[src/rtl/sap1_pkg.sv]
// sap1_pkg: shared opcodes, control-bit indices and named control words for the SAP-1 controller
package sap1_pkg;
   localparam logic [3:0] OP_LDA = 4'h0;
   localparam logic [3:0] OP_ADD = 4'h1;
   localparam logic [3:0] OP_SUB = 4'h2;
   localparam logic [3:0] OP_OUT = 4'hE;
   localparam logic [3:0] OP_HLT = 4'hF;
   localparam int CP   = 11;
   localparam int EP   = 10;
   localparam int LM_N = 9;
   localparam int CE_N = 8;
   localparam int LI_N = 7;
   localparam int EI_N = 6;
   localparam int LA_N = 5;
   localparam int EA   = 4;
   localparam int SU   = 3;
   localparam int EU   = 2;
   localparam int LB_N = 1;
   localparam int LO_N = 0;
   localparam logic [11:0] CW_IDLE     = 12'h3E3;
   localparam logic [11:0] CW_FETCH_T1 = 12'h5E3;
   localparam logic [11:0] CW_FETCH_T2 = 12'hBE3;
   localparam logic [11:0] CW_FETCH_T3 = 12'h263;
   localparam logic [11:0] CW_ADDR_T4  = 12'h1A3;
   localparam logic [11:0] CW_LDA_T5   = 12'h2C3;
   localparam logic [11:0] CW_ALU_T5   = 12'h2E1;
   localparam logic [11:0] CW_ADD_T6   = 12'h3C7;
   localparam logic [11:0] CW_SUB_T6   = 12'h3CF;
   localparam logic [11:0] CW_OUT_T4   = 12'h3F2;
endpackage

[src/rtl/sap1_ring_counter.sv]
// sap1_ring_counter: one-hot six-state ring (bit0 = T1 .. bit5 = T6)
//   clk, reset (sync, active-high -> T1), advance (step one state), restart (force T1), t_state (one-hot out)
module sap1_ring_counter (
   input  logic       clk,
   input  logic       reset,
   input  logic       advance,
   input  logic       restart,
   output logic [5:0] t_state
);
   always_ff @(posedge clk)
      if (reset || restart) t_state <= 6'b000001;
      else if (advance) t_state <= {t_state[4:0], t_state[5]};
endmodule

[src/rtl/sap1_controller.sv]
// sap1_controller: SAP-1 controller-sequencer, decodes ring state and opcode into the control word
//   clk, reset (sync, active-high), opcode[3:0] (IR upper nibble), control_word[11:0], t_state[5:0], halted
//   Option SAP1_CTRL_SKIP_NOP_EN: return to T1 right after an instruction's last active state
module sap1_controller
   import sap1_pkg::*;
(
   input  logic        clk,
   input  logic        reset,
   input  logic [3:0]  opcode,
   output logic [11:0] control_word,
   output logic [5:0]  t_state,
   output logic        halted
);
   logic is_lda, is_add, is_sub, is_out, is_hlt, is_alu, hlt_now, advance, restart;
   assign is_lda = opcode == OP_LDA;
   assign is_add = opcode == OP_ADD;
   assign is_sub = opcode == OP_SUB;
   assign is_out = opcode == OP_OUT;
   assign is_hlt = opcode == OP_HLT;
   assign is_alu = is_add || is_sub;
   // HLT freezes the ring at T4 on the same edge that sets halted
   assign hlt_now = t_state[3] && is_hlt;
   assign advance = !halted && !hlt_now;
`ifdef SAP1_CTRL_SKIP_NOP_EN
   // LDA ends after T5; OUT and NOP end after T4
   assign restart = !halted && ((t_state[4] && is_lda) || (t_state[3] && !is_lda && !is_alu && !is_hlt));
`else
   assign restart = 1'b0;
`endif
   sap1_ring_counter u_ring (
      .clk     (clk),
      .reset   (reset),
      .advance (advance),
      .restart (restart),
      .t_state (t_state)
   );
   always_ff @(posedge clk)
      if (reset) halted <= 1'b0;
      else if (hlt_now) halted <= 1'b1;
   // opcode only participates from T4 onward, so IR changes during fetch are invisible
   always_comb
      control_word = halted    ? CW_IDLE :
                     t_state[0] ? CW_FETCH_T1 :
                     t_state[1] ? CW_FETCH_T2 :
                     t_state[2] ? CW_FETCH_T3 :
                     t_state[3] ? (is_lda || is_alu ? CW_ADDR_T4 : is_out ? CW_OUT_T4 : CW_IDLE) :
                     t_state[4] ? (is_lda ? CW_LDA_T5 : is_alu ? CW_ALU_T5 : CW_IDLE) :
                     t_state[5] ? (is_add ? CW_ADD_T6 : is_sub ? CW_SUB_T6 : CW_IDLE) :
                     CW_IDLE;
endmodule

[config.mk]
export PLATFORM = ihp-sg13g2
export DESIGN_NAME = sap1_controller
export DESIGN_NICKNAME = d
export VERILOG_FILES = /design/src/rtl/sap1_pkg.sv /design/src/rtl/sap1_ring_counter.sv /design/src/rtl/sap1_controller.sv
export SDC_FILE = /design/constraint.sdc
export NUM_CORES = 1
export LEC_CHECK = 0
export BUFFER_PORTS_ARGS = -buffer_cell sg13g2_buf_4
export CAP_MARGIN = 20
export CORE_AREA = 17 17 80 83
export DETAILED_ROUTE_END_ITERATION = 12
export DIE_AREA = 0 0 97 100
export GPL_TIMING_DRIVEN = 0
export SYNTH_ARGS = -nofsm -noshare
export SYNTH_HDL_FRONTEND = slang
export SYNTH_HIERARCHICAL = 1
export SYNTH_SLANG_ARGS = --single-unit
[constraint.sdc]
create_clock -name clk -period 0.9 [get_ports clk]
set_input_delay 0.18 -clock clk [delete_from_list [all_inputs] [get_ports clk]]
set_output_delay 0.18 -clock clk [all_outputs]
set_load 0.02 [all_outputs]
==> metrics.txt, run 1 <==
Post-Syn Area=909.0 µm²; CP Launch Type=register; VDD IR max=4126 µV; Die Span Y=100 µm; Yosys reg bits=7; largest cells by area after synthesis=dfrbpq_1, nand2b_1, a21oi_1, and4_1, nand2_1; worst slew pin tran=145.2 ps; Finished Cell Area=0.001598 mm²; Pre-Repair DR Iteration Count=4; switch share=18.88%; largest net degree at the start of global routing=9; combinational fraction of design power=13.9%; commonest non-fill, non-tap cell in the layout=buf_4; count of final max-slew check failures=0; max-fanout violation count=0; power density cells=418.0 mW/mm²; initial drt markers=82; Warnings, synthesis=4; Clock transition at path regs=50 ps; Initial Utilization=24.09%; DIE AREA=0.009700 mm²; Psw=0.1262 mW; max-cap violations=0; tap cells=0; critical path class=reg2out; vias in the first global route=578; Rows=16; GRT overflow=0; number of remaining DRC errors=0; post-synth cell types=24; Layout Nets=124; Hold Path Class=in2reg; sequential-to-total area share from yosys stat=37.72%; fmax=935.9 MHz; final hold violation count=0; relative slew slack=94.21%; status=finished, violations left; Via Count=634; # H-tree levels=1; Place WS=-192.6 ps; post-route minimum period=1069 ps; Internal Power=0.5419 mW; Sequential Power Share=64.4%; CTS tree=built; top cell type's share of synthesized area=37.72%; Num CTS Buffers=3; static leakage=146.8 nW; synthesized area per cell=14.20 µm²; Syn-to-layout area delta=75.85%; Max Root-Sink Buffers=2; Via-to-Cell Ratio=5.419; Cell Area, Placed=0.001308 mm²; final setup margin=-168.5 ps; clock sink total=7; DRT Wirelength=2617 µm; Clock power frac=21.7%; Worst EP arrival=890 ps; port buffer count=24; TNS Setup=-1125 ps; Die W=97 µm; GR Util All Layers=3.755%; global-route wire length before repair=3780 µm; violated checks=negative setup slack; Ports=25; Syn Inst Count=64; RSZ-0062 raised after global routing=yes; worst skew pair latency=150 ps; clk root buf=buf_2; final setup fails=10; Crit path required time=720 ps; cell type with the largest total area after synthesis=dfrbpq_1; initial antenna violation count=0; Antenna Nets Post-Route=0; critical path fanouts, max=3; commonest cells after routing, fill and taps aside=buf_4, buf_1, nand2b_1, buf_2; total power=0.6682 mW; share of cells above drive strength 1=47.01%; ant diodes=0; part of the cycle the worst path needs=118.7%; Placeable Area=0.003774 mm²; post-detailed-route wirelength per cell=22.37 µm; Final GP Congestion=0.4355; Setup crit end kind=output pin; placed wire-length estimate=1740 µm; clk_skew=0.1242 ps
## stage by stage
step | cells | hold WS (ps) | util [%]
floorplan | 69 | 235.8 | -
global placement | 93 | 313.7 | 34.47
detailed placement | 94 | 313.0 | 34.66
CTS | 110 | 145.8 | 39.42
global route | 117 | 136.0 | 42.36
finish | 117 | 150.4 | 42.36
## per-layer routing
metal   share of wire [%]  wire length [µm]  vias to the layer above  GRT usage, %
Metal1                  -                 -                      323             -
Metal2                 60              1571                      282         11.45
Metal3                 36               931                       29         4.633
Metal4                4.4               114                        0             0
Metal5                  0                 0                        -             0
## area by class of cell
type | instances | area (µm²)
clock inverters | 1 | 5.443
clock buffers | 3 | 27.22
inverters | 3 | 18.14
flip-flops and latches | 7 | 355.6
plain buffers | 1 | 14.52
repair buffers | 44 | 562.5
fillers | 238 | 2175
tie cells | 8 | 58.06
multi-input cells | 50 | 557.0
## power by group through the flow
stage,logic [mW],registers [mW],clock network (mW)
floorplan,0.0298,0.440,0
global placement,0.0676,0.439,0
detailed placement,0.0690,0.439,0
CTS,0.0774,0.431,0.148
global route,0.101,0.430,0.164
finish,0.0930,0.430,0.145
## final timing paths
| kind | slack [ps] | end | startpoint | depth (start not counted) |
|---|---|---|---|---|
| worst min register to register | 340 | u_ring/t_state[5] | u_ring/t_state[4] | 2 |
| worst min-delay path | 150 | halted | reset | 2 |
| worst max register to register | 20 | u_ring/t_state[1] | u_ring/t_state[3] | 6 |
| worst max-delay path | -170 | control_word[4] | u_ring/t_state[2] | 4 |
## flip-flops by register name, indices dropped and copies added, names as in the netlist
name and count:
u_ring/t_state 6, halted 1
## cells in the mapped netlist
library cell / count
nand2_1: 8
nand2b_1: 8
a21oi_1: 7
dfrbpq_1: 7
and4_1: 4
inv_1: 3
o21ai_1: 3
nor2_1: 2
nor2b_1: 2
nor3_1: 2
nor4_1: 2
nor4_2: 2
or2_1: 2
tiehi: 2
and2_1: 1
and2_2: 1
buf_4: 1
mux2_1: 1
nand2b_2: 1
nand3_1: 1
nand4_1: 1
nor3_2: 1
or2_2: 1
tielo: 1
## worst max-delay path, cell delays in order (launching register included)
cell      delay (ps)
dfrbpq_2         210
nand2b_2         120
nor4_2           130
and4_1           190
buf_8             90
## cells by family after synthesis
group	Yosys count	synth area share, %
other cells	3	2.395
compound gates	10	9.980
flops	7	37.72
simple gates	39	44.51
buf+inv	4	3.393
mux	1	1.996
## timing repair
action / CTS / global route
setup buffers: 12 / 7
setup endpoints to repair: 14 / 18
resized for setup: 8 / 12
hold buffers: 0 / 0
pin swaps: 7 / 4
Power figures use the tool's default switching activity.
==> run 2, diff against run 1 <==
BUFFER_PORTS_ARGS = default   (was -buffer_cell sg13g2_buf_4)
DONT_BUFFER_PORTS = 1   (was default)
==> run 2 against run 1 <==
Compared with the run above:
- the run still ends with negative setup slack unresolved
- routed wire length fell by 21%
- combinational power fell by 59%
- sequential power rose by 2%
- clock skew rose by 0.71 ps
- global-route usage fell by 0.72 points
- final area fell by 34%
- die area did not move
- critical endpoint is now control_word[0]
- clock-buffer cell count did not move
- register-to-register slack got worse by 110 ps
- highest routed layer unchanged
- via count fell by 24%
- non-clock buffer count fell by 38
==> metrics.txt, run 2 (synthesis gave the netlist of run 1 again) <==
Antenna Nets Post-Route=0; max-fanout violation count=0; violated checks=negative setup slack; Place WS=-120.3 ps; hold-fix buffers at CTS=0; GR Util All Layers=3.031%; Die W=97 µm; max-cap violations=0; fmax=871.9 MHz; Cell Area, Placed=959.8 µm²; post-route minimum period=1147 ps; Fill cells=272; port buffer count=0; Ports=25; # H-tree levels=1; CTS tree=built; post-detailed-route wirelength per cell=26.03 µm; count of final max-slew check failures=0; Routed Metal2 length=1138 µm; VDD IR max=5214 µV; Rows=16; Metal4 wire length=114 µm; vias in the first global route=455; tap cells=0; initial antenna violation count=0; ant diodes=0; Crit path required time=720 ps; power density cells=586.1 mW/mm²; clk_skew=0.8329 ps; Initial Utilization=24.09%; Via-to-Cell Ratio=6.139; Final GP Congestion=0.4355; Largest Register=u_ring/t_state; Metal4 Usage GRT=0.2664%; Top Registers=u_ring/t_state: 6 flops, halted: 1 flops; placed wire-length estimate=1616 µm; max reg flops=6; largest net degree at the start of global routing=9; Finished Cell Area=0.001051 mm²; critical path fanouts, max=7; Setup crit end kind=output pin; commonest cells after routing, fill and taps aside=nand2b_1, nand2_1, a21oi_1, tiehi; Layout Nets=86; Pre-Repair DR Iteration Count=4; Max Root-Sink Buffers=2; commonest non-fill, non-tap cell in the layout=nand2b_1; Hold Path Class=in2reg; status=finished, violations left; Worst EP arrival=970 ps; share of cells above drive strength 1=27.85%; clk root buf=buf_2; Die Span Y=100 µm; final setup fails=15; initial drt markers=27; routed wl Metal3=803 µm; GRT overflow=0; Via Count=485; worst skew pair latency=150 ps; clock sink total=7; gr busiest metal=Metal2; DRT Wirelength=2056 µm; global-route wire length before repair=3081 µm; part of the cycle the worst path needs=127.4%; Metal2 usage=9.110%; Metal3 Usage GRT=3.646%; RSZ-0062 raised after global routing=yes; number of remaining DRC errors=0; Num CTS Buffers=3; critical path class=reg2out; static leakage=170.9 nW; CP Launch Type=register; relative slew slack=88.67%; worst hold slack=83.10 ps; final hold violation count=0; final setup margin=-246.9 ps; Syn-to-layout area delta=15.57%; worst slew pin tran=284.0 ps; DIE AREA=0.009700 mm²; Placeable Area=0.003774 mm²; Clock transition at path regs=40 ps
-- run 2: changes by cell type in the layout (fill, tap and decap cells not counted), moves of 3 or more --
cell,previous run,this run
and4_2,0,3
and4_1,4,1
buf_8,5,0
buf_1,13,6
buf_4,22,1
buf_2,8,3
-- run 2: repair_timing --
| item | in CTS | in global routing |
|---|---|---|
| pin swaps | 3 | 2 |
| setup buffers | 4 | 1 |
| endpoints found under the setup margin | 16 | 15 |
| resized for setup | 8 | 0 |
-- run 2: final cells by class --
class	instances	area, µm²	area share [%]
Timing Repair Buffer	6	43.55	4.145
Clock inverter	1	5.443	0.5181
Inverter	3	18.14	1.727
Multi-Input combinational cell	50	529.8	50.43
Sequential cell	7	353.8	33.68
Buffer	1	14.52	1.382
Clock buffer	3	27.22	2.591
Tie cell	8	58.06	5.527
-- run 2: through the flow --
stage	setup TNS (ps)	power, mW	utilization [%]	cells
after floorplan	0	0.4693	-	69
after global placement	-464.0	0.4756	25.24	69
after global routing	-3289	0.6432	27.84	79
after detailed placement	-1006	0.4771	25.43	70
final	-2154	0.6157	27.84	79
after CTS	-2317	0.6194	27.64	78
-- run 2: power breakdown --
group          switching, mW  internal [mW]  total, mW
registers             0.0127          0.426      0.439
clock network         0.0699         0.0690      0.139
logic                 0.0220         0.0160     0.0380
total                  0.105          0.511      0.616
-- run 2: layer usage --
layer / vias to the layer above / share of wire (%)
Metal4: 0 / 5.5
Metal2: 225 / 55
Metal3: 12 / 39
Metal5: - / 0
Metal1: 248 / -
-- run 2: path summary, 6_finish.rpt --
path	start	end	slack, ps	depth (start not counted)
worst min-delay path	reset	halted	80	1
worst min register to register	u_ring/t_state[4]	u_ring/t_state[5]	380	2
worst max register to register	halted	u_ring/t_state[1]	-90	5
worst max-delay path	u_ring/t_state[2]	control_word[0]	-250	3
-- run 2: worst max-delay path: stages (launching register included) --
cell	delay (ps)
dfrbpq_2	250
nand2b_2	140
nor4_2	140
nand4_1	290
==> run 3, diff against run 2 <==
CTS_BUF_LIST = sg13g2_buf_8   (was default)
==> run 3 against run 2 <==
Compared with the run above:
- the flow still finishes with violations (negative setup slack)
- worst hold slack improved by 33 ps
- clock skew is essentially flat
- highest routed layer unchanged
- critical endpoint is now control_word[9]
- power grew 32%
- final area increased by 4.1%
- combinational power about the same
==> metrics.txt, run 3 (synthesis gave the netlist of run 1 again) <==
status=finished, violations left; violated checks=negative setup slack; worst slew pin tran=296.4 ps; ant diodes=0; max-cap violations=0; Crit. Startpoint=u_ring/t_state[2]; TNS Setup=-1687 ps; Placeable Area=0.003774 mm²; GRT overflow=0; clock sink total=7; RSZ-0062 raised after global routing=yes; commonest non-fill, non-tap cell in the layout=nand2b_1; Routed Metal2 length=1122 µm; Metal4 wire length=118 µm; CTS tree=built; total power=0.8115 mW; worst hold slack=116.2 ps; Hold Path Class=in2reg; Via Count=501; Clock transition at path regs=20 ps; VDD IR max=8091 µV; worst skew pair latency=120 ps; Largest Register=u_ring/t_state; count of final max-slew check failures=0; largest net degree at the start of global routing=9; share of cells above drive strength 1=27.85%; Pre-Repair DR Iteration Count=4; placed wire-length estimate=1616 µm; Rows=16; max reg flops=6; Num CTS Buffers=3; reg2reg start=halted; part of the cycle the worst path needs=124.5%; Layout Nets=86; Crit path required time=720 ps; CP Launch Type=register; final setup margin=-220.2 ps; Syn-to-layout area delta=20.36%; Cell Area, Placed=959.8 µm²; static leakage=170.4 nW; Worst EP arrival=940 ps; initial drt markers=30; post-route minimum period=1120 ps; global-route wire length before repair=3074 µm; critical path fanouts, max=7; initial antenna violation count=0; vias in the first global route=444; final setup fails=15; Setup crit end kind=output pin; # H-tree levels=1; Ports=25; clk root buf=buf_8; power density cells=741.7 mW/mm²; Initial Utilization=24.09%; max-fanout violation count=0; post-detailed-route wirelength per cell=25.70 µm; Antenna Nets Post-Route=0; number of remaining DRC errors=0; hold-fix buffers at CTS=0; Place WS=-120.3 ps; Die W=97 µm; commonest cells after routing, fill and taps aside=nand2b_1, nand2_1, a21oi_1, tiehi; Hold Crit Start=reset; Max Root-Sink Buffers=2; placed instance count=70; Final GP Congestion=0.4355; GR Util All Layers=3.053%; critical path class=reg2out; final hold violation count=0; port buffer count=0; Via-to-Cell Ratio=6.342; Finished Cell Area=0.001094 mm²; fmax=892.7 MHz; routed wl Metal3=789 µm; DRT Wirelength=2030 µm; Non-Filler Instances=79; relative slew slack=88.18%; clk_skew=0.3459 ps; Util after Layout=28.99%; Top Registers=u_ring/t_state: 6 flops, halted: 1 flops; tap cells=0; DIE AREA=0.009700 mm²; Die Span Y=100 µm
run 3: cell count changes in the layout (fill, tap and decap cells not counted):
cell   change
buf_2      -3
buf_8      +3
run 3: final timing paths:
check | endpoint | slack (ps) | depth (start not counted)
min reg2reg | u_ring/t_state[5] | 370 | 2
max reg2reg | u_ring/t_state[1] | -80 | 5
max | control_word[9] | -220 | 4
min | halted | 120 | 1
run 3: area by class of cell:
type / count / area [µm²]
multi-input combinational: 50 / 529.8
clock inverter: 1 / 5.443
inverter: 3 / 18.14
timing repair buffer: 6 / 43.55
buffer: 1 / 14.52
clock buffer: 3 / 70.76
sequential: 7 / 353.8
tie: 8 / 58.06
fill: 265 / 2680
run 3: power by group:
group / internal, mW / switching, mW / total (mW)
Clock: 0.248 / 0.0847 / 0.333
Combinational: 0.0160 / 0.0219 / 0.0379
Sequential: 0.428 / 0.0126 / 0.441
Total: 0.692 / 0.119 / 0.811
run 3: critical path, stage by stage (launching register included):
cell      delay (ps)
dfrbpq_2         240
nand2b_2         140
buf_1             80
nor4_1           150
o21ai_1          220
run 3: what timing repair did:
item	CTS	global route
endpoints found under the setup margin	16	16
setup buffers	4	1
gates resized for setup	7	1
pin swaps	3	2
run 3: routing by layer:
| metal | vias to the layer above | track usage (%) | part of all wire (%) |
|---|---|---|---|
| Metal1 | 252 | - | - |
| Metal2 | 223 | 9.430 | 55 |
| Metal3 | 26 | 3.684 | 39 |
| Metal4 | 0 | 0 | 5.8 |
| Metal5 | - | 0 | 0 |
